<file path="src/rtl/timer_device.sv">
// Memory-mapped countdown timer.
// Word map: 0=CTRL {IM, Mode[1:0], Enable}, 1=PRESET, 2=COUNT (read-only), 3=unused.
// Mode 0 is one-shot with a latched interrupt flag; mode 1 is auto-reload
// with a single-cycle interrupt pulse. Mode values 1x behave as mode 0.
// Optional feature: define TIMER_PRESCALE_EN to build a divider so COUNT
// advances once every PRESCALE cycles; otherwise every CNT cycle is a tick.
module timer_device #(
  parameter int unsigned PRESCALE = 4
) (
  input  logic        clk,
  input  logic        reset,
  input  logic [1:0]  Addr,
  input  logic        WE,
  input  logic [31:0] DataIn,
  output logic [31:0] DataOut,
  output logic        IRQ
);

  // state | meaning
  // IDLE  | stopped, waiting for Enable
  // LOAD  | copy PRESET into COUNT
  // CNT   | counting down on each tick
  // INT   | terminal count reached, raise the interrupt flag
  typedef enum logic [1:0] {IDLE, LOAD, CNT, INT} state_t;

  state_t      state, state_nxt;
  logic        ctrl_en;
  logic [1:0]  ctrl_mode;
  logic        ctrl_im;
  logic [31:0] preset;
  logic [31:0] count;
  logic        irq_flag;
  logic        wr_ctrl, wr_preset;
  logic        mode_reload;
  logic        count_last;
  logic        tick;

  if (PRESCALE < 1) begin : g_prescale_check
    $error("timer_device: PRESCALE must be at least 1");
  end

  assign wr_ctrl     = WE && (Addr == 2'd0);
  assign wr_preset   = WE && (Addr == 2'd1);
  assign mode_reload = (ctrl_mode == 2'b01);
  // COUNT<=1 ends the run, so a PRESET of 0 behaves like 1 and COUNT never wraps.
  assign count_last  = (count <= 32'd1);

`ifdef TIMER_PRESCALE_EN
  localparam int unsigned DIV_W = (PRESCALE > 1) ? $clog2(PRESCALE) : 1;
  logic [DIV_W-1:0] div;

  assign tick = (div == DIV_W'(PRESCALE - 1));

  // Divider runs only in CNT and restarts after every tick.
  always_ff @(posedge clk) begin
    if (reset) div <= '0;
    else if ((state != CNT) || tick) div <= '0;
    else div <= div + 1'b1;
  end
`else
  assign tick = 1'b1;
`endif

  // State register.
  always_ff @(posedge clk) begin
    if (reset) state <= IDLE;
    else state <= state_nxt;
  end

  // Next-state decode.
  always_comb begin
    state_nxt = state;
    unique case (state)
      IDLE: if (ctrl_en) state_nxt = LOAD;
      LOAD: state_nxt = CNT;
      CNT: begin
        if (!ctrl_en) state_nxt = IDLE;
        else if (tick && count_last) state_nxt = INT;
      end
      INT: state_nxt = mode_reload ? LOAD : IDLE;
      default: state_nxt = IDLE;
    endcase
  end

  // CTRL: a bus write always wins over the one-shot auto-disable.
  always_ff @(posedge clk) begin
    if (reset) begin
      ctrl_en   <= 1'b0;
      ctrl_mode <= 2'b00;
      ctrl_im   <= 1'b0;
    end else if (wr_ctrl) begin
      ctrl_en   <= DataIn[0];
      ctrl_mode <= DataIn[2:1];
      ctrl_im   <= DataIn[3];
    end else if ((state == INT) && !mode_reload) begin
      ctrl_en   <= 1'b0;
    end
  end

  // PRESET is only sampled in LOAD, so mid-count writes wait for the next reload.
  always_ff @(posedge clk) begin
    if (reset) preset <= '0;
    else if (wr_preset) preset <= DataIn;
  end

  // COUNT reload and decrement; holds in every other case.
  always_ff @(posedge clk) begin
    if (reset) count <= '0;
    else if (state == LOAD) count <= preset;
    else if ((state == CNT) && ctrl_en && tick) count <= count_last ? 32'd0 : count - 32'd1;
  end

  // Interrupt flag: set in INT, cleared by a CTRL write, self-clearing in mode 1.
  always_ff @(posedge clk) begin
    if (reset) irq_flag <= 1'b0;
    else if (state == INT) irq_flag <= 1'b1;
    else if (wr_ctrl || mode_reload) irq_flag <= 1'b0;
  end

  // Read mux.
  always_comb begin
    DataOut = 32'd0;
    unique case (Addr)
      2'd0: DataOut = {28'd0, ctrl_im, ctrl_mode, ctrl_en};
      2'd1: DataOut = preset;
      2'd2: DataOut = count;
      default: DataOut = 32'd0;
    endcase
  end

  assign IRQ = ctrl_im & irq_flag;

endmodule
</file>
<file path="config.mk">
export PLATFORM = ihp-sg13g2
export DESIGN_NAME = timer_device
export DESIGN_NICKNAME = d
export VERILOG_FILES = /design/src/rtl/timer_device.sv
export SDC_FILE = /design/constraint.sdc
export NUM_CORES = 1
export LEC_CHECK = 0
export BUFFER_PORTS_ARGS = -buffer_cell sg13g2_buf_2
export CAP_MARGIN = 10
export CELL_PAD_IN_SITES_DETAIL_PLACEMENT = 1
export CELL_PAD_IN_SITES_GLOBAL_PLACEMENT = 1
export CORE_MARGIN = 35
export CORE_UTILIZATION = 48
export CTS_CLUSTER_DIAMETER = 100
export DETAILED_ROUTE_END_ITERATION = 7
export PLACE_DENSITY_LB_ADDON = 0.1
export REMOVE_ABC_BUFFERS = 1
export SYNTH_ARGS = -nofsm -noshare
export SYNTH_HDL_FRONTEND = slang
export SYNTH_SLANG_ARGS = --single-unit
</file>
<file path="constraint.sdc">
create_clock -name clk -period 3.7 [get_ports clk]
set_input_delay 0.37 -clock clk [delete_from_list [all_inputs] [get_ports clk]]
set_output_delay 0.37 -clock clk [all_outputs]
set_load 0.01 [all_outputs]
</file>
Word level (Yosys, flattened, before mapping) --
Index checks and enable logic that the tools add are counted.
Storage, ports and cells: flip-flop bits (word level) 71, input port bits 37, output and inout bits 33
Operators by class: add/subtract/negate cells 1, $lt $le $gt $ge 1, equality and inequality tests 8, muxes and demuxes 13, bitwise operators 1, reductions and logical operators 12
Operators with widths (count):
- two-way mux 32 bit | 3
- one-hot mux 32 bit (3 select lines) | 1
- less-or-equal comparator 32 x 1 -> 1 bit, second input constant | 1
- subtractor 32 x 1 -> 32 bit, second input constant | 1
- one-hot mux 2 bit (4 select lines) | 1
- equality test 2 x 1 -> 1 bit, second input constant | 3
- equality test 2 bit, second input constant | 3
- two-way mux 2 bit | 3
- nonzero test 2 bit | 3
- two-way mux 1 bit | 5
- logical AND 1 bit | 4
- zero test 2 bit | 2
- inequality test 3 bit, second input constant | 1
- inequality test 2 bit, second input constant | 1
- AND reduction 2 bit | 1
- AND 1 bit | 1
- zero test 1 bit | 1
- logical OR 1 bit | 1

Longest topological paths before layout --
Gate-level depths: netlist (run 1).
depth after elaboration 5, mapped depth 10

Worst setup path after synthesis (run 1) --
No wires, ideal clock.
kind input to output, start point input Addr[1], end point output DataOut[12], data arrival time 1065 ps, path slack 2265 ps, cell stages on the path 6, buffers on the path 3, path through buf_1 -> nor2b_1 -> buf_1 -> buf_1 -> a22oi_1 -> inv_1
On the way: cells in the longest elaborated chain, start to end 2, elaborated cells between the ends (all ways) 4
Ends and longest elaborated chain:
- start: declaration | line 12 | input logic [1:0] Addr,
- equality test 2 bit, or another cell as far along | line 123 | unique case (Addr)
- one-hot mux 32 bit (3 select lines) (*) | line 123
- end: declaration | line 15 | output logic [31:0] DataOut,
Mark *: on every way between the ends. The rest lies on a longest branch, timed or not.

Worst setup path after layout (run 1) --
start point register count[24], end point register count[29]
On the way: cells in the longest elaborated chain, start to end 4, elaborated cells between the ends (all ways) 5
Ends and longest elaborated chain:
- start: declaration | line 31 | logic [31:0] count;
- start signal: assignment | line 109 | else if (state == LOAD) count <= preset;
- start signal: assignment | line 110 | else if ((state == CNT) && ctrl_en && tick) count <= count_last ? 32'd0 : count - 32'd1;
- subtractor 32 x 1 -> 32 bit / less-or-equal comparator 32 x 1 -> 1 bit (equally long branches) | line 110, 46
- two-way mux 32 bit (*) (2 in series) | line 110
- two-way mux 32 bit (*) | line 109
Mark *: on every way between the ends. The rest lies on a longest branch, timed or not. The select of a mux whose other input is x is not followed. A chain may end at the register's enable or synchronous reset.

==> impl_metrics.yaml, run 1 <==
timing:
  final.period_utilization_pct: 54.59
  drv_slew: 0
  finClkSkew_ns: 0.005530
  grt_setup_unrepaired: "false"
  fmax_ghz: 0.4951
  setup_violations: 0
  finalSetupTns_ns: 0
  fin_crit_ns: 2.020
  timing.hold.ws_ns: 0.1952
  hold_violations: 0
  worst_slew_pin_slew_ns: 0.3771
  drv_fanout: 1
  slew_headroom_pct: 84.96
logic_synthesis:
  synth.mux.area_fraction_pct: 0
  syn_inst: 518
  synth_xor_area_share_pct: 2.129
  synth_area_leaders: "dfrbpq_1, nand2_1, a21oi_1"
  synthesis.area_mm2: 0.007503
  ys.flop_type: "dfrbpq_1"
  synthSimpleGateAreaFrac_pct: 24.12
  syn_area_per_cell_um2: 14.48
  synth-compound-area-share_pct: 19.60
  synth_warnings: 1
  synth_comb_area_leader: "simple AND/OR/NAND/NOR gates"
  synth_top_area_share_pct: 46.37
  synth_area_leader_cell: "dfrbpq_1"
  ys_ff_latch: 71
  seq_area_frac_synth_pct: 46.37
  synth.distinct_cells: 29
floorplanning:
  tap_cells: 0
  pin_count: 70
  die_x_um: 195.0
  die_h_um: 195.0
  dieArea_mm2: 0.03803
  coreArea_mm2: 0.01510
  start_util_pct: 49.70
  fp-row-count: 32
worst_setup_path:
  cp_cell_sequence: "nor4_1, nand3b_1, nor4_2, nor2_1, buf_1, buf_1, a221oi_1, nor2_1"
  startpoint: "count[24]"
  arrival_ns: 2.24
  cp_slowest_cell: "nor4_2"
  slowest_delay_ns: 0.32
  ff2ff_path_depth: 8
  cp-start-kind: "flip-flop"
  crit_required_ns: 3.92
  crit_end: "count[29]"
  critical_path_class: "reg2reg"
  critPathMaxFanout: 8
  reg2reg_slack_ns: 1.68
  regToRegEndpoint: "count[29]"
  crit_path_end_kind: "flip-flop"
  r2r-start: "count[24]"
flow_run:
  drv_cap: 0
clocking:
  htree_num_levels: 4
  clock_latency_ns: 0.34
  cts_buffer_depth: 2
  clock_sinks: 71
  cts_root_buffer: "buf_4"
  post_cts.repair.setup_buffers: 0
  numCtsBuffers: 17
  hold_buffers: 0
  clk_pin_slew_ns: 0.03
  cts-resized-gates: 0
  cts_tree: "built"
placement:
  hpwl_um: 14940
  io_buffer_count: 69
  placed_area_mm2: 0.008602
  gp_congestion: 0.5097
global_routing:
  grt-ovfl-total: 0
  grtUsageTotal_pct: 6.496
  grt_pass1_vias: 4279
  grt_max_degree: 17
  grt_pass1_wl_um: 29200
  antenna_found_initial: 0
drt:
  first_pass_iters: 5
  vias: 4038
  wl_metal3_um: 8016
  routed_wl_um: 18800
  via_per_inst: 5.912
  wire_per_inst_um: 27.52
  ant_nets: 0
  metal2_length_um: 10350
  wl_metal4_um: 428
  drt_first_iter_violations: 168
  drc: 0
power_and_ir_drop:
  powerDensity_mw_per_mm2: 188.4
  vdd_drop_max_mv: 2.346
  leakagePower_nw: 350.0
layout:
  area_delta_synth_final_pct: 20.53
  layout.nets: 713
  diodes: 0
  layout-drive-gt1-share_pct: 13.03
  fin_area_mm2: 0.009043
  fillerInstances: 1079
status:
  violations: "fanout limit"
  outcome: "complete, but fails checks"
hold_path:
  hold_path_class: "in2reg"
==> sequential cells by signal, indices dropped and copies added, names as in the netlist <==
| register | count |
|---|---|
| count | 32 |
| ctrl_en | 1 |
| ctrl_im | 1 |
| ctrl_mode | 2 |
| irq_flag | 1 |
| preset | 32 |
| state | 2 |
==> stage by stage <==
step | utilization (%) | total power, W | instances | setup slack, ns
finish | 59.90 | 0.001703 | 683 | 1.680
global route | 59.90 | 0.001758 | 683 | 1.497
CTS | 59.90 | 0.001713 | 683 | 1.689
detailed placement | 56.98 | 0.001159 | 657 | 1.693
global placement | 56.98 | 0.001155 | 657 | 1.866
floorplan | - | 0.001110 | 538 | 1.681
==> cells in the mapped netlist (all sizes together) (2+ instances only) <==
master,instances
nor2b,11
and3,10
nand3b,3
a21oi,59
dfrbpq,71
a21o,2
or4,2
and2,8
nand4,2
xor2,8
inv,33
or2,6
nor3,23
buf,50
or3,4
a221oi,15
a22oi,42
xnor2,3
nand3,4
nand2b,8
o21ai,26
nand2,81
nor4,13
nor2,33
==> area by class of cell <==
cell class / instances / area [um2] / share of cell area, %
Clock buffer: 17 / 391.9 / 4.334
Clock inverter: 9 / 48.99 / 0.5417
Inverter: 33 / 179.6 / 1.986
Multi-Input combinational cell: 363 / 3440 / 38.04
Sequential cell: 71 / 3478 / 38.46
Tie cell: 71 / 515.3 / 5.698
Timing Repair Buffer: 119 / 988.8 / 10.93
==> cells in the final DEF (no fill, tap or decap), drive strengths merged <==
cell and count:
nor4 13, nand4 2, nor2 33, and2 8, or4 2, a21o 2, nand3b 3, nand3 4
inv 42, and3 10, tiehi 71, xnor2 3, o21ai 26, nand2 81, a221oi 15, nand2b 8
nor3 23, a22oi 42, xor2 8, or3 4, nor2b 11, dfrbpq 71, a21oi 59, buf 136
or2 6
==> per-layer routing <==
| layer | share of wire [%] | track usage, % | vias to the layer above |
|---|---|---|---|
| Metal1 | - | - | 2097 |
| Metal2 | 55 | 16.62 | 1860 |
| Metal3 | 43 | 10.02 | 81 |
| Metal4 | 2.3 | 0.03360 | 0 |
| Metal5 | 0 | 0 | - |
==> worst min-delay path by stage <==
stage | from | to | slack [ns] | cells past startpoint
after global routing | reset | preset[23] | 0.17 | 2
after floorplan | preset[31] | count[31] | 0.28 | 2
after CTS | reset | preset[23] | 0.18 | 2
final | reset | preset[23] | 0.20 | 2
after detailed placement | preset[22] | preset[22] | 0.31 | 2
after global placement | preset[31] | count[31] | 0.30 | 2
==> logic make-up (layout without fill, tap and decap cells) <==
group	count (synthesis)	in the layout
xor+xnor	11	11
buf+inv	83	178
compound gates	144	144
flops	71	71
other cells	1	71
simple gates	208	208
==> report_power, final <==
part | internal [W] | switching (W)
combinational | 0.0000306 | 0.0000565
sequential | 0.00105 | 0.00000761
clock | 0.000333 | 0.000221
==> critical path, delay by kind of cell (launching register included) <==
family / cells / cell delay, ns
buffers and inverters: 2 / 0.38
AND/OR/NAND/NOR: 5 / 1.13
AO/OA/AOI/OAI: 1 / 0.17
flip-flops: 1 / 0.21
Note: power is estimated with default switching activity, not from simulation.
==> inputs of run 2 (changes only) <==
--- a/config.mk
+++ b/config.mk
@@ -10,7 +10,7 @@
 export CELL_PAD_IN_SITES_DETAIL_PLACEMENT = 1
 export CELL_PAD_IN_SITES_GLOBAL_PLACEMENT = 1
 export CORE_MARGIN = 35
-export CORE_UTILIZATION = 48
+export CORE_UTILIZATION = 45
 export CTS_CLUSTER_DIAMETER = 100
 export DETAILED_ROUTE_END_ITERATION = 7
 export PLACE_DENSITY_LB_ADDON = 0.1
==> constraint.sdc (replaced) <==
create_clock -name clk -period 1.96 [get_ports clk]
set_input_delay 0.196 -clock clk [delete_from_list [all_inputs] [get_ports clk]]
set_output_delay 0.196 -clock clk [all_outputs]
set_load 0.01 [all_outputs]
==> impl_metrics.yaml, run 2 (synthesized netlist as in run 1, its figures left out) <==
status:
  outcome: "complete, but fails checks"
  violations: "fanout limit"
worst_setup_path:
  crit_required_ns: 2.16
  startpoint: "count[2]"
  slowest_delay_ns: 0.24
  arrival_ns: 1.93
  regToRegEndpoint: "state[0]"
  crit_path_end_kind: "flip-flop"
  ff2ff_path_depth: 8
  reg2reg_slack_ns: 0.23
  cp-start-kind: "flip-flop"
  r2r-start: "count[2]"
  critPathMaxFanout: 8
  critical_path_class: "reg2reg"
  cp_cell_sequence: "nor4_2, nand4_1, nor4_2, buf_1, buf_1, nand2b_1, nand3b_1, a21oi_1"
  cp_slowest_cell: "nor4_2"
  crit_end: "state[0]"
placement:
  place_ws_ns: 0.2600
  hpwl_um: 15480
  placed_area_mm2: 0.008671
  io_buffer_count: 69
  gp_congestion: 0.4995
drt:
  wl_metal4_um: 315
  wl_metal3_um: 8227
  ant_nets: 0
  wire_per_inst_um: 28.00
  first_pass_iters: 4
  vias: 4059
  metal2_length_um: 10680
  via_per_inst: 5.908
  drt_first_iter_violations: 204
  routed_wl_um: 19240
  drc: 0
layout:
  fin_area_mm2: 0.009112
  layout-drive-gt1-share_pct: 14.12
  layout_common_cells: "nand2_1, buf_2, dfrbpq_1, tiehi, a21oi_1"
  layout.nets: 717
  layout_commonest_cell: "nand2_1"
  diodes: 0
  area_delta_synth_final_pct: 21.45
  reg_top3: "count: 32 flops, preset: 32 flops"
clocking:
  cts-resized-gates: 0
  clock_latency_ns: 0.33
  cts_buffer_depth: 2
  clk_pin_slew_ns: 0.03
  cts_root_buffer: "buf_4"
  numCtsBuffers: 17
  clock_sinks: 71
  post_cts.repair.setup_buffers: 0
  htree_num_levels: 4
  hold_buffers: 0
  cts_tree: "built"
floorplanning:
  coreArea_mm2: 0.01605
  tap_cells: 0
  die_x_um: 199.1
  die_h_um: 199.1
  dieArea_mm2: 0.03965
  start_util_pct: 46.75
  pin_count: 70
  fp-row-count: 33
global_routing:
  grtUsageTotal_pct: 6.532
  use_metal2_pct: 16.88
  grt_pass1_vias: 4326
  grtUsagemetal3_pct: 9.974
  grt_max_degree: 17
  grt_busiest_layer: "Metal2"
  grt_pass1_wl_um: 29880
  antenna_found_initial: 0
  grt_util_metal4_pct: 0
  grt-ovfl-total: 0
hold_path:
  hold_path_class: "in2reg"
timing:
  setup_violations: 0
  final.period_utilization_pct: 88.29
  fin_crit_ns: 1.730
  worst_slew_pin_slew_ns: 0.3671
  slew_headroom_pct: 85.36
  drv_slew: 0
  hold_violations: 0
  drv_fanout: 1
  finClkSkew_ns: 0.002819
  layout_setup_ws_ns: 0.2296
  grt_setup_unrepaired: "false"
  fmax_ghz: 0.5779
power_and_ir_drop:
  vdd_drop_max_mv: 3.848
  powerDensity_mw_per_mm2: 354.4
  leakagePower_nw: 398.1
flow_run:
  drv_cap: 0
run 2: final cells by class:
type / instances / area [um2]
Tie cell: 71 / 515.3
Clock buffer: 17 / 391.9
Clock inverter: 9 / 48.99
Timing Repair Buffer: 123 / 1058
Fill cell: 1173 / 6935
Inverter: 33 / 179.6
Multi-Input combinational cell: 363 / 3440
Sequential cell: 71 / 3478
run 2: power breakdown:
group          switching (W)  total, W  internal, W
Clock               0.000427   0.00106     0.000628
Combinational       0.000107  0.000169    0.0000617
Sequential         0.0000143   0.00200      0.00199
Total               0.000548   0.00323      0.00268
run 2: metrics by stage:
step	std cells	total power, W	hold WS, ns	TNS (ns)	utilization [%]
floorplan	538	0.002096	0.2487	-0.8194	-
global placement	661	0.002185	0.3052	0	54.04
detailed placement	661	0.002192	0.3116	0	54.04
CTS	687	0.003243	0.01834	0	56.78
global route	687	0.003324	0.009969	0	56.78
finish	687	0.003229	0.03364	0	56.78
run 2: critical path: cells and delay by family (launching register included):
kind                   cells  cell delay [ns]
DFF                        1             0.22
buffers and inverters      2             0.41
and+or+nand+nor            5             0.88
AOI/OAI and AO/OA          1             0.09
run 2: worst min path at each step:
| stage | start | endpoint | slack (ns) | cells after the start |
|---|---|---|---|---|
| floorplan | reset | count[0] | 0.25 | 1 |
| global placement | preset[10] | preset[10] | 0.31 | 2 |
| detailed placement | preset[21] | preset[21] | 0.31 | 2 |
| CTS | DataIn[20] | preset[20] | 0.02 | 3 |
| global route | DataIn[20] | preset[20] | 0.01 | 3 |
| finish | DataIn[20] | preset[20] | 0.03 | 3 |
run 2: metal layers:
metal | up-vias | share of wire (%)
Metal5 | - | 0.073
Metal4 | 2 | 1.6
Metal3 | 66 | 43
Metal2 | 1876 | 56
Metal1 | 2115 | -
==> inputs of run 3 (changes only) <==
--- a/config.mk
+++ b/config.mk
@@ -5,12 +5,13 @@
 export SDC_FILE = /design/constraint.sdc
 export NUM_CORES = 1
 export LEC_CHECK = 0
+export ABC_AREA = 1
 export BUFFER_PORTS_ARGS = -buffer_cell sg13g2_buf_2
 export CAP_MARGIN = 10
 export CELL_PAD_IN_SITES_DETAIL_PLACEMENT = 1
 export CELL_PAD_IN_SITES_GLOBAL_PLACEMENT = 1
 export CORE_MARGIN = 35
-export CORE_UTILIZATION = 45
+export CORE_UTILIZATION = 44
 export CTS_CLUSTER_DIAMETER = 100
 export DETAILED_ROUTE_END_ITERATION = 7
 export PLACE_DENSITY_LB_ADDON = 0.1
==> impl_metrics.yaml, run 3 <==
placement:
  io_buffer_count: 69
  dpl.cell_count: 701
  place_ws_ns: 0.4504
  hpwl_um: 15200
  gp_congestion: 0.4960
drt:
  vias: 4052
  ant_nets: 0
  routed_wl_um: 18950
  drc: 0
  via_per_inst: 5.536
  first_pass_iters: 4
  wire_per_inst_um: 25.89
  drt_first_iter_violations: 205
floorplanning:
  die_x_um: 200.3
  dieArea_mm2: 0.04011
  start_util_pct: 46.02
  coreArea_mm2: 0.01623
  tap_cells: 0
  fp-row-count: 33
  die_h_um: 200.3
  pin_count: 70
global_routing:
  grt_pass1_vias: 4214
  antenna_found_initial: 0
  grtUsageTotal_pct: 6.382
  grt-ovfl-total: 0
  grt_pass1_wl_um: 29010
  grt_max_degree: 17
worst_setup_path:
  regToRegEndpoint: "count[30]"
  r2r-start: "count[2]"
  crit_path_end_kind: "flip-flop"
  crit_required_ns: 2.18
  cp-start-kind: "flip-flop"
  critPathMaxFanout: 8
  startpoint: "count[2]"
  arrival_ns: 1.75
  reg2reg_slack_ns: 0.43
  ff2ff_path_depth: 10
  critical_path_class: "reg2reg"
layout:
  area_delta_synth_final_pct: 22.28
  layout_common_cells: "nand2_1, inv_1, o21ai_1"
  reg_top3: "count: 32 flops, preset: 32 flops"
  fin_cells: 732
  layout-drive-gt1-share_pct: 13.11
  layout.nets: 762
  layout_commonest_cell: "nand2_1"
  diodes: 0
logic_synthesis:
  ys.flop_type: "dfrbpq_1"
  synth.mux.area_fraction_pct: 0
  synth-compound-area-share_pct: 21.20
  synth_area_leader_cell: "dfrbpq_1"
  synth_most_common_cell: "nand2_1"
  synth_comb_area_leader: "compound AO/OA/AOI/OAI gates"
  syn_area_per_cell_um2: 13.58
  syn_inst: 550
  ys_ff_latch: 71
  synth_area_leaders: "dfrbpq_1, nand2_1, o21ai_1"
  yosys-top-cells-count: "nand2_1, o21ai_1, inv_1"
  seq_area_frac_synth_pct: 46.58
  synth_xor_area_share_pct: 1.944
  synthSimpleGateAreaFrac_pct: 20.51
  synth_warnings: 1
  synth_top_area_share_pct: 46.58
  synth.distinct_cells: 24
  synthesis.area_mm2: 0.007468
hold_path:
  holdPathEnd: "preset[9]"
  hold_path_class: "in2reg"
  holdPathStages: 3
  min-delay-start: "DataIn[9]"
flow_run:
  drv_cap: 0
timing:
  fin_crit_ns: 1.526
  finalSetupTns_ns: 0
  setup_violations: 0
  finClkSkew_ns: 0.005268
  hold_violations: 0
  grt_setup_unrepaired: "false"
  drv_slew: 0
  worst_slew_pin_slew_ns: 0.3920
  final.period_utilization_pct: 77.85
  slew_headroom_pct: 84.37
  timing.hold.ws_ns: 0.01954
  layout_setup_ws_ns: 0.4341
  fmax_ghz: 0.6554
  drv_fanout: 1
power_and_ir_drop:
  vdd_drop_max_mv: 6.277
  powerDensity_mw_per_mm2: 372.6
  leakagePower_nw: 401.7
  seqPwrFrac_pct: 60.0
  power_frac_clock_pct: 31.0
  p_int_w: 0.002752
  p_sw_w: 0.0006501
  p_sw_share_pct: 19.10
  p_comb_share_pct: 9.0
clocking:
  htree_num_levels: 4
  post_cts.repair.setup_buffers: 0
  clk_pin_slew_ns: 0.03
  clock_latency_ns: 0.34
  cts_tree: "built"
  numCtsBuffers: 17
  cts_root_buffer: "buf_4"
  clock_sinks: 71
  cts_buffer_depth: 2
status:
  violations: "fanout limit"
  outcome: "complete, but fails checks"
-- run 3: changes by cell type after synthesis, sizes merged, moves of 6 or more --
cell,change
nor3,-19
nand3,+16
xor2,-6
a221oi,-15
o21ai,+53
nand2,+26
a22oi,-14
nor4,-11
and3,-10
buf,-20
or2,-6
inv,+45
and2,-6
-- run 3: logic make-up (layout without fill, tap and decap cells) --
family	after synthesis	after routing
AND/OR/NAND/NOR	191	191
XOR/XNOR	10	10
AO/OA/AOI/OAI	169	169
other	1	71
buffers and inverters	108	220
flip-flops	71	71
-- run 3: repair_timing --
item / 4_1_cts / 5_1_grt
gates resized for setup: 0 / 0
hold buffers: 0 / 5
endpoints found under the hold margin: 0 / 5
-- run 3: layer usage --
metal   part of all wire (%)  track usage [%]  up-vias  routed length, um
Metal2                    56            16.60     1844              10680
Metal5                     0                0        -                  0
Metal1                     -                -     2150                  -
Metal3                    41            9.585       58               7822
Metal4                   2.4          0.08797        0                450
-- run 3: metrics by stage --
| step | power [W] | utilization, % | instance area [um2] |
|---|---|---|---|
| after floorplan | 0.002237 | - | 7679 |
| after global placement | 0.002347 | 53.06 | 8609 |
| after detailed placement | 0.002357 | 53.06 | 8609 |
| after CTS | 0.003415 | 55.78 | 9050 |
| after global routing | 0.003529 | 56.28 | 9132 |
| final | 0.003403 | 56.28 | 9132 |
-- run 3: layout make-up --
| cell class | instances | area [um2] |
|---|---|---|
| clock buffer | 17 | 391.9 |
| clock inverter | 9 | 48.99 |
| fill | 1218 | 7094 |
| inverter | 78 | 424.6 |
| multi-input combinational | 370 | 3260 |
| sequential | 71 | 3478 |
| tie | 71 | 515.3 |
| timing repair buffer | 116 | 1012 |
-- run 3: critical path, stage by stage, from the launching register on --
cell and delay, ns:
dfrbpq_1 0.22, nor2_1 0.12, nand2_2 0.09, nor2_2 0.14, nand3_1 0.19, nor3_2 0.12, buf_1 0.18, nand4_1 0.17
nand2_1 0.08, nand2_1 0.07, nand2_2 0.03
-- run 3: how the worst max path moves through the flow --
stage / endpoint / slack, ns / depth (start not counted)
finish: count[30] / 0.43 / 10
floorplan: preset[0] / -0.24 / 4
CTS: count[10] / 0.44 / 7
global route: count[20] / 0.28 / 7
global placement: count[12] / 0.46 / 7
detailed placement: count[10] / 0.45 / 7
-- run 3: power by group through the flow --
stage / combinational, W / sequential, W / clock [W]
final: 0.000306 / 0.00204 / 0.00106
after global routing: 0.000347 / 0.00204 / 0.00114
after CTS: 0.000299 / 0.00204 / 0.00108
after detailed placement: 0.000295 / 0.00206 / 0
after global placement: 0.000287 / 0.00206 / 0
after floorplan: 0.000185 / 0.00205 / 0
